## src/rtl/prbs15_burst_ctrl.sv

```systemverilog
// ---------------------------------------------------------------------------
// prbs15_burst_ctrl
//
// Sequencer for a prbs15 generator instance. On an accepted start it latches
// the configuration, loads the seed into the generator, lets it run for
// burst_len frames, freezes it for gap_len cycles between bursts, repeats for
// num_bursts bursts and then pulses done_o.
//
// Optional feature macro: PRBS_CTRL_RESEED_EN
//   defined   : every burst is preceded by a LOAD cycle (each burst replays
//               the sequence from the seed).
//   undefined : only the first burst loads; later bursts continue the LFSR
//               sequence contiguously across gaps.
//
// Ports
//   clk_i          clock
//   rst_i          synchronous active-high reset
//   start_i        start request (only looked at in IDLE)
//   abort_i        abort current sequence, overrides start_i
//   seed_i         LFSR seed, latched on accepted start
//   burst_len_i    frames per burst, latched on accepted start
//   gap_len_i      frozen cycles between bursts, latched on accepted start
//   num_bursts_i   number of bursts, latched on accepted start
//   prbs_init_o    seed to prbs15.prbs_init_i
//   load_prbs_o    to prbs15.load_prbs_i (high only in LOAD)
//   freeze_o       to prbs15.freeze_i (low only in RUN)
//   frame_valid_o  prbs15.prbs_frame_o is a valid burst frame
//   burst_idx_o    0-based index of the current burst
//   busy_o         high in every state except IDLE
//   done_o         one-cycle completion pulse
//   err_cfg_o      one-cycle pulse when a start is rejected
// ---------------------------------------------------------------------------
module prbs15_burst_ctrl #(
  parameter int LEN_W = 16,
  parameter int CNT_W = 8
) (
  input  logic             clk_i,
  input  logic             rst_i,
  input  logic             start_i,
  input  logic             abort_i,
  input  logic [14:0]      seed_i,
  input  logic [LEN_W-1:0] burst_len_i,
  input  logic [LEN_W-1:0] gap_len_i,
  input  logic [CNT_W-1:0] num_bursts_i,
  output logic [14:0]      prbs_init_o,
  output logic             load_prbs_o,
  output logic             freeze_o,
  output logic             frame_valid_o,
  output logic [CNT_W-1:0] burst_idx_o,
  output logic             busy_o,
  output logic             done_o,
  output logic             err_cfg_o
);

  typedef enum logic [2:0] {
    S_IDLE = 3'd0,
    S_LOAD = 3'd1,
    S_RUN  = 3'd2,
    S_GAP  = 3'd3,
    S_DONE = 3'd4
  } state_t;

`ifdef PRBS_CTRL_RESEED_EN
  localparam bit RESEED = 1'b1;
`else
  localparam bit RESEED = 1'b0;
`endif

  // state entered at the start of every burst after the first
  localparam state_t ENTRY = RESEED ? S_LOAD : S_RUN;

  // registered state and latched configuration
  state_t           r_state;
  logic [14:0]      r_seed;
  logic [LEN_W-1:0] r_blen;
  logic [LEN_W-1:0] r_glen;
  logic [CNT_W-1:0] r_nb;
  logic [LEN_W-1:0] r_bcnt;   // RUN cycles left in current burst, 1 = last
  logic [LEN_W-1:0] r_gcnt;   // GAP cycles left, 1 = last
  logic [CNT_W-1:0] r_idx;
  logic             r_err;

  // next-state decode
  state_t w_next;
  logic   w_accept;
  logic   w_cfg_bad;
  logic   w_run_last;
  logic   w_gap_last;
  logic   w_more;
  logic   w_bload;
  logic   w_gload;
  logic   w_idx_inc;

  assign w_accept   = (r_state == S_IDLE) && start_i && !abort_i;
  assign w_cfg_bad  = (seed_i == 15'd0) || (burst_len_i == '0) ||
                      (num_bursts_i == '0);
  // Down-counters loaded with the length and tested against 1, so a length
  // of all-ones never needs a wider counter.
  assign w_run_last = (r_bcnt == LEN_W'(1));
  assign w_gap_last = (r_gcnt == LEN_W'(1));
  assign w_more     = (r_idx != (r_nb - CNT_W'(1)));

  always_comb begin
    w_next    = r_state;
    w_bload   = 1'b0;
    w_gload   = 1'b0;
    w_idx_inc = 1'b0;
    case (r_state)
      S_IDLE: begin
        if (w_accept && !w_cfg_bad) w_next = S_LOAD;
      end
      S_LOAD: begin
        w_next  = S_RUN;
        w_bload = 1'b1;
      end
      S_RUN: begin
        if (w_run_last) begin
          if (!w_more) begin
            w_next = S_DONE;
          end else if (r_glen != '0) begin
            w_next  = S_GAP;
            w_gload = 1'b1;
          end else begin
            w_next    = ENTRY;
            w_idx_inc = 1'b1;
            // with reseed the LOAD cycle reloads the burst counter itself
            w_bload   = !RESEED;
          end
        end
      end
      S_GAP: begin
        if (w_gap_last) begin
          w_next    = ENTRY;
          w_idx_inc = 1'b1;
          w_bload   = !RESEED;
        end
      end
      S_DONE: begin
        w_next = S_IDLE;
      end
      default: begin
        w_next = S_IDLE;
      end
    endcase
    if (abort_i && (r_state != S_IDLE)) w_next = S_IDLE;
  end

  always_ff @(posedge clk_i) begin
    if (rst_i) begin
      r_state <= S_IDLE;
      r_seed  <= '0;
      r_blen  <= '0;
      r_glen  <= '0;
      r_nb    <= '0;
      r_bcnt  <= '0;
      r_gcnt  <= '0;
      r_idx   <= '0;
      r_err   <= 1'b0;
    end else begin
      r_state <= w_next;
      r_err   <= w_accept && w_cfg_bad;

      // a rejected start still latches; only LOAD consumes the values
      if (w_accept) begin
        r_seed <= seed_i;
        r_blen <= burst_len_i;
        r_glen <= gap_len_i;
        r_nb   <= num_bursts_i;
      end

      if (w_bload)                r_bcnt <= r_blen;
      else if (r_state == S_RUN)  r_bcnt <= r_bcnt - LEN_W'(1);

      if (w_gload)                r_gcnt <= r_glen;
      else if (r_state == S_GAP)  r_gcnt <= r_gcnt - LEN_W'(1);

      // index reads 0 whenever the block is idle
      if (w_next == S_IDLE)       r_idx <= '0;
      else if (w_idx_inc)         r_idx <= r_idx + CNT_W'(1);
    end
  end

  // Moore outputs
  assign prbs_init_o   = r_seed;
  assign load_prbs_o   = (r_state == S_LOAD);
  assign freeze_o      = (r_state != S_RUN);
  assign frame_valid_o = (r_state == S_RUN);
  assign burst_idx_o   = r_idx;
  assign busy_o        = (r_state != S_IDLE);
  assign done_o        = (r_state == S_DONE);
  assign err_cfg_o     = r_err;

endmodule

```

## config.mk

```make
export PLATFORM = asap7
export DESIGN_NAME = prbs15_burst_ctrl
export DESIGN_NICKNAME = d
export VERILOG_FILES = /design/src/rtl/prbs15_burst_ctrl.sv
export SDC_FILE = /design/constraint.sdc
export NUM_CORES = 1
export LEC_CHECK = 0
export BUFFER_PORTS_ARGS = -buffer_cell BUFx2_ASAP7_75t_R
export CAP_MARGIN = 10
export CORE_ASPECT_RATIO = 0.8
export CORE_MARGIN = 1.5
export CORE_UTILIZATION = 45
export CORNER = TC
export DETAILED_ROUTE_END_ITERATION = 12
export HOLD_SLACK_MARGIN = 12.0
export PLACE_DENSITY = 0.69
export SETUP_SLACK_MARGIN = 20.0
export SLEW_MARGIN = 5
export SYNTH_ARGS = -nofsm -noshare
export SYNTH_HDL_FRONTEND = slang
export SYNTH_SLANG_ARGS = --single-unit
```

## constraint.sdc

```tcl
# times in ps, capacitances in fF
create_clock -name clk_i -period 550 [get_ports clk_i]
set_input_delay 27.5 -clock clk_i [delete_from_list [all_inputs] [get_ports clk_i]]
set_output_delay 27.5 -clock clk_i [all_outputs]
set_load 0.5 [all_outputs]
```

==> impl_metrics.csv, run 1 <==
group,metric,value,unit
sta,holdWs,16.7,ps
sta,worst_pin_slew,156,ps
layout,syn_to_final_growth,21.8,%
clocking,cts_max_level,3,
sta,layout_min_cycle_time,404,ps
sta,setup_tns,0,ps
clocking,cts_tree,"done",
layout,final_nets,784,
layout,layout-drive-gt1-share,50.6,%
placement,hpwl,1160,µm
yosys,yosysWarnings,1,
power,power.density,5090,mW/mm²
placement,placedCellCount,700,
yosys,synth_seq_cells,99,
critical_path,end_kind,"flop",
critical_path,critPathLaunchType,"flop",
drt,drt-m2-wl,629,µm
sta,skew,4.54,ps
yosys,synth-compound-area-share,22.0,%
yosys,synth_top_area_cell,"DFFHQNx1",
layout,layout_commonest_cell,"BUFx2",
yosys,avgSynthCellArea,0.131,µm²
drt,wire_per_inst,2.00,µm
clocking,cts_num_sinks,99,
yosys,ys_types,34,
yosys,synth_xor_area_share,5.08,%
floorplanning,core_area,157,µm²
yosys,synth_seq_area_share,39.6,%
clocking,postCtsSetupBuffers,0,
layout,utilization,56.5,%
global_routing,grt_max_degree,52,
global_routing,gr-total-overflow,0,
yosys,synthTopCellsByArea,"DFFHQNx1 (40%), OA211x2 (9.1%), NAND2x1 (6.5%)",
critical_path,critical_path_class,"flop to flop",
drt,drtIter0Drc,133,
critical_path,arrival,458,ps
clocking,clkLatencyLatePin,67,ps
sta,max_freq,2470,MHz
yosys,netlist_area,72.9,µm²
sta,setup_viol,0,
run_status,outcome,"completed",
drt,drtAntennaViolNets,0,
critical_path,cp_max_fo,31,
critical_path,r2r_cells,8,
layout,multi_input_area,39.7,µm²
power,p_total,452,µW
sta,final_hold_viol_count,0,
sta,fin_crit_sh,73.5,%
drt,wirelength,1620,µm
global_routing,grt_pass1_vias,5366,
floorplanning,fp.dieW,17.2,µm
yosys,synth_comb_area_leader,"simple AND/OR/NAND/NOR gates",
placement,place_congestion,0.554,
floorplanning,num_rows,41,
placement,place.port_buffers,87,
critical_path,r2r_slack,146,ps
floorplanning,io_pins,88,
drt,drc,0,
clocking,clockBufferDepth,2,
drt,dr_wl_m4,183,µm
yosys,synth_top_area_share,39.6,%
min_path,whs_path_depth,5,
critical_path,cp_data_required_time,604,ps
power,ir_drop,2430,µV
layout,fill_cells,799,
clocking,clkTransAtPathRegs,28,ps
drt,wl_m3,759,µm
floorplanning,fp.dieH,14.4,µm
drt,dr.pass1.iters,4,
layout,ff_latch_area,28.9,µm²
drt,vias,5797,
sta,grt_setup_unrepaired,"no",
run,maxCapViolCount,0,
yosys,syn-num-nets,614,
layout,final_cell_mix,"BUFx2 (183), DFFHQNx1 (99), OA211x2 (57)",
yosys,synth_cells,555,
global_routing,grt_pass1_wl,2580,µm
global_routing,track_usage,7.81,%
clocking,root_buffer,"BUFx4",
drt,via_per_inst,7.15,
yosys,synth_fa_ha_area_share,0,%
layout,antenna_cells,0,
layout,stdcell_count,811,
sta,finalMaxSlewViolations,0,
clocking,cts-buffers-inserted,9,
floorplanning,start_util,46.4,%
power,p_leak,0.0840,µW
yosys,synthSimpleGateAreaFrac,27.4,%
floorplanning,dieArea,248,µm²
min_path,worst_hold_path_type,"input port to flop",
sta,maxSlewHeadroom,51.3,%
==> worst max-delay path, cell delays in order (launching register included) <==
cell and delay, ps:
DFFHQNx1 81, AND3x2 52, XNOR2x1 13, OR5x2 62
OR3x2 47, AOI211x1 19, BUFx3 55, OA21x2 35
OA21x2 20
==> cells in the mapped netlist <==
| library cell | instances |
|---|---|
| AO21x1 | 13 |
| INVx1 | 46 |
| NOR3x1 | 2 |
| AOI221x1 | 1 |
| NOR2x1 | 22 |
| OR3x2 | 1 |
| OR5x2 | 1 |
| XNOR2x1 | 1 |
| OR4x1 | 11 |
| AOI211x1 | 1 |
| AO32x1 | 2 |
| AND3x2 | 1 |
| OR3x1 | 14 |
| OA22x2 | 2 |
| AND2x2 | 20 |
| AOI21x1 | 23 |
| OR5x1 | 6 |
| AND5x1 | 10 |
| BUFx6f | 2 |
| OR2x2 | 25 |
| NAND3x1 | 1 |
| OA211x2 | 57 |
| AO33x2 | 1 |
| BUFx3 | 2 |
| NAND2x1 | 54 |
| OA21x2 | 36 |
| AND3x1 | 32 |
| XNOR2x2 | 15 |
| AND4x1 | 15 |
| BUFx2 | 24 |
| BUFx4f | 1 |
| XOR2x2 | 7 |
| DFFHQNx1 | 99 |
| OAI21x1 | 7 |
==> final timing paths <==
check / start / endpoint
setup reg to reg: r_nb[0]$_SDFFE_PP0P_ / r_bcnt[4]$_SDFFE_PP0P_
hold / removal: abort_i / r_state[2]$_SDFF_PP0_
setup / recovery: r_nb[0]$_SDFFE_PP0P_ / r_bcnt[4]$_SDFFE_PP0P_
hold reg to reg: r_gcnt[14]$_SDFFE_PP0P_ / r_gcnt[14]$_SDFFE_PP0P_
==> through the flow <==
step,area (µm²),setup WS [ps]
5_1_grt,88.8,132
2_1_floorplan,72.9,189
3_3_place_gp,79.8,156
4_1_cts,87.9,147
3_5_place_dp,79.8,148
6_report,88.8,146
==> layer usage <==
| layer | vias to the layer above | GRT usage [%] | share of wire, % |
|---|---|---|---|
| M7 | - | 0 | 0 |
| M2 | 3087 | 17.6 | 39 |
| M1 | 2296 | - | - |
| M6 | 2 | 0 | 0 |
| M3 | 354 | 14.7 | 47 |
| M5 | 2 | 2.04 | 3.2 |
| M4 | 56 | 3.92 | 11 |
==> power by group <==
| group | internal [µW] | switching (µW) |
|---|---|---|
| Combinational | 44.9 | 33.9 |
| Clock | 67.6 | 70.5 |
| Sequential | 225 | 9.62 |
| Total | 338 | 114 |
==> logic make-up (layout without fill, tap and decap cells) <==
family / after synthesis / count (layout)
AO/OA/AOI/OAI: 143 / 143
XOR/XNOR: 23 / 23
buffers and inverters: 75 / 249
flip-flops: 99 / 99
AND/OR/NAND/NOR: 215 / 215
==> flip-flops by register name (all words and copies together), names as in the netlist <==
register	flops
r_glen	16
r_gcnt	16
r_blen	16
r_state	3
r_bcnt	16
err_cfg_o	1
burst_idx_o	8
prbs_init_o	15
r_nb	8
==> repair_timing <==
item | in CTS | in global routing
endpoints found under the hold margin | 48 | 12
gates resized for setup | 0 | 0
hold buffers | 84 | 12
==> cell type report <==
cell class / count / area share, %
multi-input cells: 381 / 44.7
flip-flops and latches: 99 / 32.5
repair buffers: 188 / 15.6
well taps: 82 / 2.69
inverters: 46 / 2.27
clock buffers: 13 / 2.12
clock inverters: 2 / 0.164
(Power assumes the default switching activity.)
==> run 2: changes to the inputs <==
==> constraint.sdc (replaced) <==
# times in ps, capacitances in fF
create_clock -name clk_i -period 410 [get_ports clk_i]
set_input_delay 20.5 -clock clk_i [delete_from_list [all_inputs] [get_ports clk_i]]
set_output_delay 20.5 -clock clk_i [all_outputs]
set_load 0.5 [all_outputs]
==> run 2 against run 1 <==
Routed wire length grew 0.25%. Combinational power grew 38%. Critical path depth did not move. First-iteration DRC count grew 6.8%. Sequential power increased by 34%. Die area is the same. Power up 34%. Largest cell class unchanged.
==> impl_metrics.csv, run 2 (synthesis gave the netlist of run 1 again) <==
group,metric,value,unit
run_status,outcome,"completed",
sta,final_hold_viol_count,0,
floorplanning,fp.dieW,17.2,µm
clocking,clkTransAtPathRegs,28,ps
floorplanning,start_util,46.4,%
clocking,clockBufferDepth,2,
placement,place_congestion,0.555,
drt,drtIter0Drc,142,
critical_path,critical_path.max_stage_delay,78,ps
sta,worst_pin_slew,129,ps
critical_path,critical_path_depth,8,
floorplanning,dieArea,248,µm²
power,power.density,6730,mW/mm²
sta,maxSlewHeadroom,59.6,%
sta,skew,4.78,ps
drt,dr.pass1.iters,4,
sta,layout_min_cycle_time,377,ps
placement,placed_area,80.4,µm²
sta,max_freq,2650,MHz
critical_path,crit_family,"simple AND/OR/NAND/NOR gates",
layout,antenna_cells,0,
drt,drt-m2-wl,640,µm
sta,setup_tns,0,ps
sta,finalMaxSlewViolations,0,
placement,hpwl,1170,µm
drt,drtAntennaViolNets,0,
critical_path,critPathBufInv,1,
min_path,worst_hold_path_type,"input port to flop",
clocking,root_buffer,"BUFx4",
clocking,cts_resized,0,
power,p_leak,0.0861,µW
global_routing,gr-total-overflow,0,
critical_path,end_kind,"flop",
global_routing,track_usage,7.84,%
clocking,clkLatencyLatePin,67,ps
clocking,cts_num_sinks,99,
critical_path,r2r_slack,33,ps
clocking,postCtsHoldBufs,98,
critical_path,critical_path_class,"flop to flop",
sta,setup_viol,0,
drt,wirelength,1630,µm
layout,layout_commonest_cell,"BUFx2",
floorplanning,core_area,157,µm²
layout,syn_to_final_growth,23.7,%
drt,wire_per_inst,1.97,µm
clocking,cts-buffers-inserted,9,
layout,final_nets,800,
power,ir_drop,3190,µV
drt,via_per_inst,7.13,
layout,layout-drive-gt1-share,51.7,%
critical_path,crit_top_cell,"OA21x2",
placement,pre_cts_ws,34.9,ps
sta,fin_crit_sh,92.0,%
global_routing,grt_pass1_wl,2600,µm
min_path,whs_path_depth,4,
critical_path,arrival,432,ps
run,maxCapViolCount,0,
clocking,cts_tree,"done",
drt,vias,5901,
drt,wl_m3,741,µm
layout,final_cell_mix,"BUFx2 (192), DFFHQNx1 (99), OA211x2 (57)",
global_routing,grt_pass1_vias,5407,
critical_path,r2r_cells,8,
critical_path,cp_max_fo,31,
drt,dr_wl_m4,186,µm
critical_path,cp_data_required_time,465,ps
sta,grt_setup_unrepaired,"no",
critical_path,critPathLaunchType,"flop",
clocking,cts_max_level,3,
floorplanning,num_rows,41,
placement,place.port_buffers,87,
critical_path,path_cells,"XNOR2x2 > XNOR2x1 > OR5x2 > OR3x2 > AOI211x1 > BUFx6f > OA21x2 > OA21x2",
sta,timing.final.ws_setup,32.8,ps
global_routing,grt_max_degree,52,
floorplanning,io_pins,88,
drt,drc,0,
critical_path,cp_slowest_cell,"DFFHQNx1",
layout,postLayoutCellArea,90.1,µm²
floorplanning,fp.dieH,14.4,µm
clocking,postCtsSetupBuffers,0,
run 2: cell types whose count changed in the layout (fill, tap and decap cells not counted):
cell | previous run | this run
INVx3 | 2 | 1
BUFx2 | 183 | 192
BUFx6f | 1 | 2
INVx6 | 0 | 1
BUFx3 | 4 | 10
BUFx24 | 1 | 0
BUFx10 | 2 | 4
BUFx4f | 1 | 0
INVx5 | 0 | 1
run 2: worst paths after layout:
| check | from | endpoint |
|---|---|---|
| hold reg to reg | r_gcnt[14]$_SDFFE_PP0P_ | r_gcnt[14]$_SDFFE_PP0P_ |
| setup reg to reg | r_nb[3]$_SDFFE_PP0P_ | r_bcnt[5]$_SDFFE_PP0P_ |
| setup / recovery | r_nb[3]$_SDFFE_PP0P_ | r_bcnt[5]$_SDFFE_PP0P_ |
| hold / removal | gap_len_i[10] | r_glen[10]$_SDFFE_PP0P_ |
run 2: through the flow:
stage	total power [µW]	utilization (%)	std cells	hold slack [ps]
floorplan	396	-	555	27.8
global placement	417	51.2	707	51.8
detailed placement	418	51.2	707	52.0
CTS	606	57.0	821	13.8
global route	623	57.3	828	12.1
finish	606	57.3	828	17.0
run 2: final cells by class:
type,count,area (µm²)
clock buffer,13,1.74
clock inverter,3,0.292
fill,726,67.1
inverter,46,2.01
multi-input combinational,381,39.7
sequential,99,28.9
tap,82,2.39
timing repair buffer,204,15.2
run 2: power by group:
part	total [µW]	switching [µW]	internal, µW	leakage (µW)
sequential	315	12.5	302	0.0220
clock	183	98.1	84.7	0.00266
combinational	109	46.6	62.0	0.0614
total	606	157	449	0.0861
run 2: worst register-to-register path, stage delays in order, from the launching register on:
cell and delay (ps):
DFFHQNx1 78, XNOR2x2 45, XNOR2x1 20, OR5x2 61, OR3x2 47, AOI211x1 22
BUFx6f 37, OA21x2 36, OA21x2 20
run 2: routing by layer:
layer	share of wire, %	GRT usage, %
M2	39	17.6
M3	46	14.6
M4	11	3.94
M5	3.7	2.34
M6	0	0
M7	0	0
